==> src/rtl/sync_fifo_param.sv <==
`default_nettype none
// ============================================================================
// Module   : sync_fifo_param
// Brief    : Single-clock parametrised FIFO with occupancy count, almost-full /
//            almost-empty flags and optional sticky overflow/underflow errors
//            (enabled by defining SYNC_FIFO_ERR_EN).
// Revision : 1.0 - initial release
// ============================================================================
module sync_fifo_param #(
    parameter int DATA_WIDTH    = 8,
    parameter int ADDR_WIDTH    = 4,
    parameter int AFULL_THRESH  = 14,
    parameter int AEMPTY_THRESH = 2
) (
    input  logic                  clk,
    input  logic                  rst,
    input  logic                  winc,
    input  logic [DATA_WIDTH-1:0] wdata,
    output logic                  wfull,
    output logic                  wafull,
    input  logic                  rinc,
    output logic [DATA_WIDTH-1:0] rdata,
    output logic                  rempty,
    output logic                  raempty,
    output logic [ADDR_WIDTH:0]   count
`ifdef SYNC_FIFO_ERR_EN
    ,
    output logic                  overflow,
    output logic                  underflow
`endif
);

    localparam logic [ADDR_WIDTH:0] C_DEPTH   = (ADDR_WIDTH+1)'(2**ADDR_WIDTH);
    localparam logic [ADDR_WIDTH:0] C_AFULL   = (ADDR_WIDTH+1)'(AFULL_THRESH);
    localparam logic [ADDR_WIDTH:0] C_AEMPTY  = (ADDR_WIDTH+1)'(AEMPTY_THRESH);
    localparam logic [ADDR_WIDTH:0] C_ONE     = (ADDR_WIDTH+1)'(1);

    logic [DATA_WIDTH-1:0] mem_q [0:(2**ADDR_WIDTH)-1];

    logic [ADDR_WIDTH:0]   wptr_q,  wptr_d;
    logic [ADDR_WIDTH:0]   rptr_q,  rptr_d;
    logic [ADDR_WIDTH:0]   count_q, count_d;
    logic [DATA_WIDTH-1:0] rdata_q, rdata_d;
    logic                  w_wr_ok;
    logic                  w_rd_ok;

    // Flags decode the registered count only; a write is never visible to a
    // read in the same cycle.
    assign wfull   = (count_q == C_DEPTH);
    assign rempty  = (count_q == '0);
    assign wafull  = (count_q >= C_AFULL);
    assign raempty = (count_q <= C_AEMPTY);
    assign count   = count_q;
    assign rdata   = rdata_q;

    always_comb begin
        w_wr_ok = winc & ~wfull;
        w_rd_ok = rinc & ~rempty;
        wptr_d  = wptr_q;
        rptr_d  = rptr_q;
        count_d = count_q;
        rdata_d = rdata_q;
        if (w_wr_ok) begin
            wptr_d = wptr_q + C_ONE;
        end
        if (w_rd_ok) begin
            rptr_d  = rptr_q + C_ONE;
            rdata_d = mem_q[rptr_q[ADDR_WIDTH-1:0]];
        end
        case ({w_wr_ok, w_rd_ok})
            2'b10:   count_d = count_q + C_ONE;
            2'b01:   count_d = count_q - C_ONE;
            default: count_d = count_q;
        endcase
    end

    always_ff @(posedge clk) begin
        if (rst) begin
            wptr_q  <= '0;
            rptr_q  <= '0;
            count_q <= '0;
            rdata_q <= '0;
        end else begin
            wptr_q  <= wptr_d;
            rptr_q  <= rptr_d;
            count_q <= count_d;
            rdata_q <= rdata_d;
        end
    end

    // Storage is deliberately left unreset.
    always_ff @(posedge clk) begin
        if (!rst && w_wr_ok) begin
            mem_q[wptr_q[ADDR_WIDTH-1:0]] <= wdata;
        end
    end

    // The wrapping pointer distance must always equal the tracked occupancy.
    always_ff @(posedge clk) begin
        if (!rst) begin
            assert ((wptr_q - rptr_q) == count_q);
        end
    end

`ifdef SYNC_FIFO_ERR_EN
    logic overflow_q,  overflow_d;
    logic underflow_q, underflow_d;

    always_comb begin
        overflow_d  = overflow_q  | (winc & wfull);
        underflow_d = underflow_q | (rinc & rempty);
    end

    always_ff @(posedge clk) begin
        if (rst) begin
            overflow_q  <= 1'b0;
            underflow_q <= 1'b0;
        end else begin
            overflow_q  <= overflow_d;
            underflow_q <= underflow_d;
        end
    end

    assign overflow  = overflow_q;
    assign underflow = underflow_q;
`endif

endmodule
`default_nettype wire
==> config.mk <==
export PLATFORM = asap7
export DESIGN_NAME = sync_fifo_param
export DESIGN_NICKNAME = d
export VERILOG_FILES = /design/src/rtl/sync_fifo_param.sv
export SDC_FILE = /design/constraint.sdc
export NUM_CORES = 1
export LEC_CHECK = 0
export BUFFER_PORTS_ARGS = -buffer_cell BUFx2_ASAP7_75t_R
export CAP_MARGIN = 20
export CELL_PAD_IN_SITES_DETAIL_PLACEMENT = 0
export CELL_PAD_IN_SITES_GLOBAL_PLACEMENT = 1
export CORE_AREA = 1.2 1.2 15.9 16.1
export CORNER = WC
export DETAILED_ROUTE_END_ITERATION = 7
export DIE_AREA = 0 0 17.1 17.3
export PLACE_DENSITY_LB_ADDON = 0.1
export REMOVE_ABC_BUFFERS = 1
export SETUP_SLACK_MARGIN = 2.0
export SYNTH_ARGS = -nofsm -noshare
export SYNTH_HDL_FRONTEND = slang
export SYNTH_SLANG_ARGS = --single-unit
==> constraint.sdc <==
# times in ps, capacitances in fF
create_clock -name clk -period 795 [get_ports clk]
set_clock_uncertainty 5 [all_clocks]
set_input_delay 159 -clock clk [delete_from_list [all_inputs] [get_ports clk]]
set_output_delay 159 -clock clk [all_outputs]
set_load 0.5 [all_outputs]
==> results of run 1 <==
[registers in the layout, indices dropped and copies added (netlist names)]
name    count
rdata       8
count       5
mem_q     128
rptr_q      4
wptr_q      4
[worst paths after layout]
path | from | end | slack (ps) | cells past startpoint
min reg2reg | mem_q[1][5] | mem_q[1][5] | 92 | 2
max reg2reg | count[3] | count[3] | 209 | 10
max | count[3] | count[3] | 209 | 10
min | mem_q[1][5] | mem_q[1][5] | 92 | 2
[power by group]
| part | leakage, nW | switching, W | internal, W | total (W) |
|---|---|---|---|---|
| Combinational | 711 | 0.0000797 | 0.000108 | 0.000188 |
| Clock | 111 | 0.0000658 | 0.000107 | 0.000173 |
| Sequential | 481 | 0.0000339 | 0.000234 | 0.000268 |
| Total | 1300 | 0.000179 | 0.000449 | 0.000629 |
[cells in the mapped netlist (all sizes together)]
master  instances
AND2           11
XNOR2           6
OR5             3
NOR3            1
AND5            2
INV            90
AND4            5
OA211          74
FA              2
OA33           16
OR3            18
DFFHQN        149
NOR2           43
NAND2         166
AO21           53
AOI21           1
AND3            6
OA21           90
OR2             4
OR4             1
BUF            78
OAI21           1
[cell families after synthesis]
group	Yosys count
buffers and inverters	168
adders and majority gates	2
AOI/OAI and AO/OA	235
and+or+nand+nor	260
xor gates and xnor gates	6
DFF	149
[worst min-delay path, cell delays in order, from the launching register on]
cell,delay [ps]
DFFHQNx1,79
NAND2x1,16
OA21x2,24
[cell type report]
cell class / instances / area [um2] / area share [%]
timing repair buffer: 34 / 2.54 / 2.33
clock inverter: 4 / 0.292 / 0.268
inverter: 90 / 3.97 / 3.65
clock buffer: 28 / 5.29 / 4.87
multi-input combinational: 503 / 49.9 / 46.0
tap: 108 / 3.15 / 2.90
sequential: 149 / 43.5 / 40.0
[through the flow]
stage / cells / instance area [um2] / power, W / hold WS (ps)
floorplan: 742 / 97.4 / 0.000434 / 90.5
CTS: 916 / 109 / 0.000632 / 92.7
global route: 916 / 109 / 0.000651 / 94.2
detailed placement: 884 / 103 / 0.000462 / 92.1
finish: 916 / 109 / 0.000629 / 92.4
global placement: 884 / 103 / 0.000461 / 92.2
[layer usage]
layer / vias to the layer above / track usage, %
M1: 2657 / -
M2: 3606 / 19.1
M3: 289 / 16.0
M4: 49 / 1.88
M5: 0 / 2.34
M6: 0 / 0
M7: - / 0
==> metrics, run 1 <==
status=complete, no violations; Tcrit/Tclk final=between 70% and 80%; leading cell type in the layout, fill and taps excluded=NAND2x1; leakage power figure=1300 nW; WL per Instance=between 2 and 2.5 um; Clock Path Buffers=2; Fill cells=about 1.1k; DRT antenna net count=0; nets@finish=809; Post-Syn Area=between 100 and 150 um2; synth top area cells=DFFHQNx1 41%, NAND2x1 14%, OA21x2 8.7%; GP Congestion=about 0.56; CTS HTree Levels=4; Yosys cell types=28; complex-gate fraction of the synthesized area=between 20% and 30%; main combinational cell family by area after synthesis=compound AO/OA/AOI/OAI gates; Worst-path clk slew=approximately 23 ps; Slew Limit Fails=0; WP data arrival=between 600 and 700 ps; via/cell ratio=a little over 7; worst setup margin=around 210 ps; vias post-DR=6601; Post-CTS Setup Inserts=0; Highest Signal Layer=M5; M4 wire length=approximately 120 um; Max-Cap Viols=0; clk sinks=between 100 and 150; root buf cell=BUFx4; yosys warns=1; vias in the first global route=just under 6k; Routed WL=1950 um; later-pin clock latency in the skew report=roughly 120 ps; number of port buffers=28; Ports=29; gr usage total=under 10%; M3 Wirelength=between 900 and 1000 um; Period minus WS final=roughly 590 ps; xor and xnor area share after synthesis=less than 1%; worst relative slew slack=18.8%; largest net degree at the start of global routing=53; simple-gate area share of the yosys netlist=between 20% and 30%; Hold WC Path Type=flip-flop to flip-flop; CP delay by family, top=simple AND/OR/NAND/NOR gates; Mapped Cells=820; first-pass GRT wire length=a little over 3000 um; RSZ-0062 raised after global routing=false; maximum VDD drop=1.67 mV; area delta synth->final=3.27%; worst-path maximum fanout=13; Placement Setup Slack=between 150 and 200 ps; worst path cell trace=AND5x2 > NOR2x1 > AND2x2 > FAx1 > INVx1 > FAx1 > INVx1 > OR3x1 > NAND2x1 > AO21x1; DR pass1 iterations=4; grt ovf=0; Die ar.=between 200 and 300 um2; dominant cell type by area after synthesis=DFFHQNx1; max frequency=~1.7 GHz; Resize count post-CTS=0; Setup TNS=0 ps; Setup CP Type=flip-flop to flip-flop; synthesized flop and latch total=~150; initial drt markers=between 150 and 200; chip width=17.1 um; Rows=between 50 and 60; count of hold-fix buffers inserted at cts=0; HPWL after DPL=1230 um; CP required=between 800 and 900 ps; Crit-path slowest cell=DFFHQNx1; worst path bufs/invs=2; share of the synthesized area in the top cell type=between 40 and 50%; CTS buffer count=17; DIE HEIGHT=around 17 um; Setup violations, final=0; Crit path largest cell delay=around 110 ps; number of antenna diodes=0; register area share after synthesis=between 40% and 50%; startpoint types=flip-flop; share of layout cells above drive strength 1=between 30 and 40%; category of the worst setup path capture point=flip-flop; CTS tree=built; final core occ=slightly above 50%; CORE AREA=approximately 210 um2; final routed DRC violation total=0; fraction of the mapped netlist area in adder cells=less than 1%; Pwr per Cell Area=5790 nW/um2; initial core utilization=just under 50%; DRT M2 WL=between 800 and 900 um; final hold violations=0; commonest cells after routing, fill and taps aside=166 x NAND2x1, 147 x DFFHQNx1, 90 x OA21x2; worst slew pin tran=roughly 260 ps; Avg Cell Area, Syn=around 0.13 um2
Power figures use the tool's default switching activity.
==> run 2, diff against run 1 <==
Clock period 795 ps to 570 ps, I/O delays scaled along.
==> metrics, run 2 (synthesis gave the netlist of run 1 again) <==
Slew Limit Fails=0 (unchanged); DR pass1 iterations=3 (was 4); WP data arrival=619 ps (was 689 ps); Net Sw Frac=28.7% (was 28.5%); worst-path maximum fanout=6 (was 13); Crit path largest cell delay=108 ps (was 109 ps); total chip power=0.000877 W (was 0.000629 W); nets@finish=829 (was 809); via/cell ratio=7.20 (was 7.21); share of layout cells above drive strength 1=35.6% (was 34.0%); final hold violations=0 (unchanged); initial drt markers=146 (was 158); worst slew pin tran=161 ps (was 260 ps); Seq pwr share=41.5% (was 42.6%); Inst Count DP=904 (was 884); Hold WC Path Type=primary input to flip-flop (was flip-flop to flip-flop); HPWL after DPL=1260 um (was 1230 um); Die ar.=296 um2 (unchanged); Routed WL=1950 um (about the same); chip width=17.1 um (unchanged); Setup CP Type=flip-flop to flip-flop (unchanged); startpoint types=flip-flop (unchanged); worst path bufs/invs=2 (unchanged); gr usage total=8.00% (was 8.09%); first-pass GRT wire length=3080 um (was 3070 um); DIE HEIGHT=17.3 um (unchanged); Pwr per Cell Area=7950 nW/um2 (was 5790 nW/um2); fin cells=936 (was 916); area delta synth->final=4.88% (was 3.27%); NetSw=0.000252 W (was 0.000179 W); max reg flops=128 (unchanged); Post-Place Cell Area=105 um2 (was 103 um2); Logic pwr share=31.7% (was 29.9%); Worst-path clk slew=23 ps (about the same); later-pin clock latency in the skew report=123 ps (was 125 ps); CP delay by family, top=simple AND/OR/NAND/NOR gates (unchanged); CTS HTree Levels=4 (unchanged); number of antenna diodes=0 (unchanged); max frequency=1.91 GHz (was 1.71 GHz); number of port buffers=28 (unchanged); DRT antenna net count=0 (unchanged); final instance area=110 um2 (was 109 um2); grt ovf=0 (unchanged); worst relative slew slack=49.7% (was 18.8%); Setup TNS=0 ps (unchanged); Max-Cap Viols=0 (unchanged); vias in the first global route=5983 (was 5916); CTS tree=built (unchanged); Period minus WS final=524 ps (was 586 ps); leakage power figure=1350 nW (was 1300 nW); Crit-path slowest cell=DFFHQNx1 (unchanged); RSZ-0062 raised after global routing=false (unchanged); Tcrit/Tclk final=91.9% (was 73.7%); maximum VDD drop=2.45 mV (was 1.67 mV); CP required=665 ps (was 898 ps); Post-CTS Setup Inserts=0 (unchanged); Rows=54 (unchanged); Internal=0.000624 W (was 0.000449 W); largest net degree at the start of global routing=35 (was 53); Resize count post-CTS=0 (unchanged); CTS buffer count=17 (unchanged); CORE AREA=213 um2 (unchanged); category of the worst setup path capture point=flip-flop (unchanged); Ports=29 (unchanged); worst path cell trace=AND4x1 > AO21x2 > AND2x2 > FAx1 > INVx1 > FAx1 > INVx1 > OR3x1 > AND4x1 > AO21x1 (was AND5x2 > NOR2x1 > AND2x2 > FAx1 > INVx1 > FAx1 > INVx1 > OR3x1 > NAND2x1 > AO21x1); leading cell type in the layout, fill and taps excluded=NAND2x1 (unchanged); Setup violations, final=0 (unchanged); Clk pwr share=26.8% (was 27.5%); commonest cells after routing, fill and taps aside=166 x NAND2x1, 147 x DFFHQNx1, 90 x OA21x2 (unchanged); vias post-DR=6742 (was 6601); clk sinks=149 (unchanged); count of hold-fix buffers inserted at cts=0 (unchanged); GP Congestion=0.565 (was 0.558); root buf cell=BUFx4 (unchanged); initial core utilization=49.3% (unchanged); Clock Path Buffers=2 (unchanged); final routed DRC violation total=0 (unchanged); status=complete, no violations (unchanged); WL per Instance=2.08 um (was 2.13 um)
-- run 2: path summary, 6_finish.rpt --
check / start / endpoint / slack, ps / cells past startpoint
min reg2reg: mem_q[5][7] / mem_q[5][7] / 93 / 2
min: wdata[3] / mem_q[14][3] / 56 / 2
max reg2reg: count[0] / count[3] / 46 / 10
max: count[0] / count[3] / 46 / 10
-- run 2: power by group through the flow --
stage / Clock (W) / Sequential (W) / Combinational (W)
2_1_floorplan: 0 / 0.000394 / 0.000212
3_3_place_gp: 0 / 0.000371 / 0.000276
3_5_place_dp: 0 / 0.000372 / 0.000278
6_report: 0.000235 / 0.000364 / 0.000278
4_1_cts: 0.000238 / 0.000364 / 0.000279
5_1_grt: 0.000245 / 0.000367 / 0.000293
-- run 2: final cells by class --
| type | count | area, um2 |
|---|---|---|
| inverter | 90 | 3.97 |
| sequential | 149 | 43.5 |
| fill | 1107 | 103 |
| clock inverter | 5 | 0.365 |
| tap | 108 | 3.15 |
| timing repair buffer | 54 | 4.40 |
| multi-input combinational | 503 | 49.9 |
| clock buffer | 27 | 5.04 |
-- run 2: worst register-to-register path, delay by kind of cell (launching register included) --
| kind | cells | stage delay, ps |
|---|---|---|
| compound gates | 2 | 67 |
| fa+ha+maj | 2 | 74 |
| buf+inv | 2 | 55 |
| flops | 1 | 108 |
| simple gates | 4 | 191 |
-- run 2: metrics by stage --
step	hold slack [ps]	worst slack, ps	util (%)
3_5_place_dp	92.1	50.0	49.2
5_1_grt	52.5	23.4	51.7
6_report	55.7	46.2	51.7
4_1_cts	51.7	46.8	51.7
2_1_floorplan	90.5	-375	-
3_3_place_gp	92.2	62.8	49.2
-- run 2: layer usage --
layer  wire length (um)  GRT usage, %  share of wire (%)
M5                   35          1.62                1.8
M6                    0             0                  0
M4                  106          1.97                5.4
M2                  859          19.3                 44
M7                    0             0                  0
M3                  943          16.0                 48
==> run 3, diff against run 2 <==
Settings changed: CTS_CLUSTER_SIZE from default to 40, PLACE_DENSITY from default to 0.82, PLACE_DENSITY_LB_ADDON 0.1 to default.
==> metrics, run 3 (synthesis gave the netlist of run 1 again) <==
status=complete, no violations (unchanged); Pwr per Cell Area=8140 nW/um2 (was 7950 nW/um2); Inst Count DP=901 (was 904); GP Congestion=0.567 (was 0.565); number of port buffers=28 (unchanged); number of antenna diodes=0 (unchanged); grt ovf=0 (unchanged); Slew Limit Fails=0 (unchanged); R2R Setup Slk=49 ps (was 46 ps); CORE AREA=213 um2 (unchanged); Period minus WS final=521 ps (was 524 ps); worst path cell trace=AND5x2 > NOR2x1 > AND2x2 > FAx1 > INVx1 > FAx1 > INVx1 > OR3x1 > NAND2x1 > AO21x1 (was AND4x1 > AO21x2 > AND2x2 > FAx1 > INVx1 > FAx1 > INVx1 > OR3x1 > AND4x1 > AO21x1); commonest cells after routing, fill and taps aside=166 x NAND2x1, 147 x DFFHQNx1, 90 x OA21x2 (unchanged); initial drt markers=150 (was 146); root buf cell=BUFx4 (unchanged); final core occ=51.9% (was 51.7%); NetSw=0.000256 W (was 0.000252 W); Clk pwr share=29.0% (was 26.8%); final routed DRC violation total=0 (unchanged); Register Area=43.5 um2 (unchanged); area delta synth->final=5.32% (was 4.88%); WP data arrival=620 ps (was 619 ps); chip width=17.1 um (unchanged); worst slew pin tran=214 ps (was 161 ps); Crit path largest cell delay=110 ps (was 108 ps); multi-input logic area=49.9 um2 (unchanged); Net Sw Frac=28.4% (was 28.7%); clk sinks=149 (unchanged); Post-CTS Setup Inserts=0 (unchanged); HPWL after DPL=1240 um (was 1260 um); CTS buffer count=17 (unchanged); DIE HEIGHT=17.3 um (unchanged); fin cells=933 (was 936); max reg flops=128 (unchanged); DRT antenna net count=0 (unchanged); Die ar.=296 um2 (unchanged); worst-path maximum fanout=5 (was 6); Hold WC Path Type=primary input to flip-flop (unchanged); DR pass1 iterations=4 (was 3); Clock Path Buffers=2 (unchanged); count of hold-fix buffers inserted at cts=0 (unchanged); Setup CP Type=flip-flop to flip-flop (unchanged); leading cell type in the layout, fill and taps excluded=NAND2x1 (unchanged); CTS HTree Levels=4 (unchanged); Hold WS=45.2 ps (was 55.7 ps); Setup TNS=0 ps (unchanged); vias post-DR=6690 (was 6742); vias in the first global route=6206 (was 5983); final hold violations=0 (unchanged); Ports=29 (unchanged); Fill cells=1077 (was 1107); initial core utilization=49.3% (unchanged); Logic pwr share=30.2% (was 31.7%); later-pin clock latency in the skew report=126 ps (was 123 ps); Internal=0.000645 W (was 0.000624 W); Rows=54 (unchanged); maximum VDD drop=2.85 mV (was 2.45 mV); Setup violations, final=0 (unchanged); worst relative slew slack=33.3% (was 49.7%); M3 Wirelength=931 um (was 943 um); Max-Cap Viols=0 (unchanged); gr usage total=7.72% (was 8.00%); first-pass GRT wire length=3000 um (was 3080 um); RSZ-0062 raised after global routing=false (unchanged); largest net degree at the start of global routing=41 (was 35); leakage power figure=1360 nW (was 1350 nW); via/cell ratio=7.17 (was 7.20); Seq pwr share=40.8% (was 41.5%); M4 wire length=117 um (was 106 um); startpoint types=flip-flop (unchanged); max frequency=1.92 GHz (was 1.91 GHz); category of the worst setup path capture point=flip-flop (unchanged); Routed WL=1860 um (was 1950 um); CTS tree=built (unchanged); nets@finish=826 (was 829); Crit-path slowest cell=DFFHQNx1 (unchanged); Worst-path clk slew=24 ps (was 23 ps); share of layout cells above drive strength 1=35.4% (was 35.6%); Resize count post-CTS=0 (unchanged); WL per Instance=1.99 um (was 2.08 um); DRT M2 WL=772 um (was 859 um); CP required=669 ps (was 665 ps); Tcrit/Tclk final=91.4% (was 91.9%)
==> run 3: changes by cell type in the layout (fill, tap and decap cells not counted), sizes merged <==
cell / before / now
INV: 95 / 96
BUF: 81 / 77
==> run 3: final timing paths <==
kind | from | to | depth (start not counted)
setup / recovery | count[4] | count[3] | 10
hold reg to reg | mem_q[11][1] | mem_q[11][1] | 2
hold / removal | rst | wptr_q[2] | 3
setup reg to reg | count[4] | count[3] | 10
==> run 3: layer usage <==
layer  share of wire (%)  vias up  track usage, %
M5                   1.9        0            2.00
M2                    42     3653            17.2
M7                     0        -               0
M3                    50      302            16.0
M1                     -     2691               -
M6                     0        0               0
M4                   6.3       44            2.15
==> run 3: final cells by class <==
type	count	area share, %
tap	108	2.84
timing repair buffer	51	3.75
multi-input combinational	503	45.1
clock buffer	26	5.05
clock inverter	6	0.474
sequential	149	39.2
inverter	90	3.58
==> run 3: metrics by stage <==
| step | area [um2] | setup WS [ps] | power (W) |
|---|---|---|---|
| detailed placement | 105 | 50.7 | 0.000647 |
| floorplan | 97.4 | -375 | 0.000605 |
| finish | 111 | 49.2 | 0.000903 |
| global route | 111 | 24.8 | 0.000931 |
| CTS | 111 | 55.0 | 0.000906 |
| global placement | 105 | 63.0 | 0.000645 |
==> run 3: critical path: cells and delay by family, from the launching register on <==
kind	cells	cell delay, ps
adders and majority gates	2	91
AOI/OAI and AO/OA	1	29
buffers and inverters	2	59
DFF	1	110
and+or+nand+nor	5	204
==> run 3: power by group through the flow <==
stage / Sequential, W / Clock (W) / Combinational, W
floorplan: 0.000394 / 0 / 0.000212
global placement: 0.000376 / 0 / 0.000270
detailed placement: 0.000376 / 0 / 0.000271
CTS: 0.000368 / 0.000265 / 0.000273
global route: 0.000371 / 0.000273 / 0.000286
finish: 0.000368 / 0.000262 / 0.000273
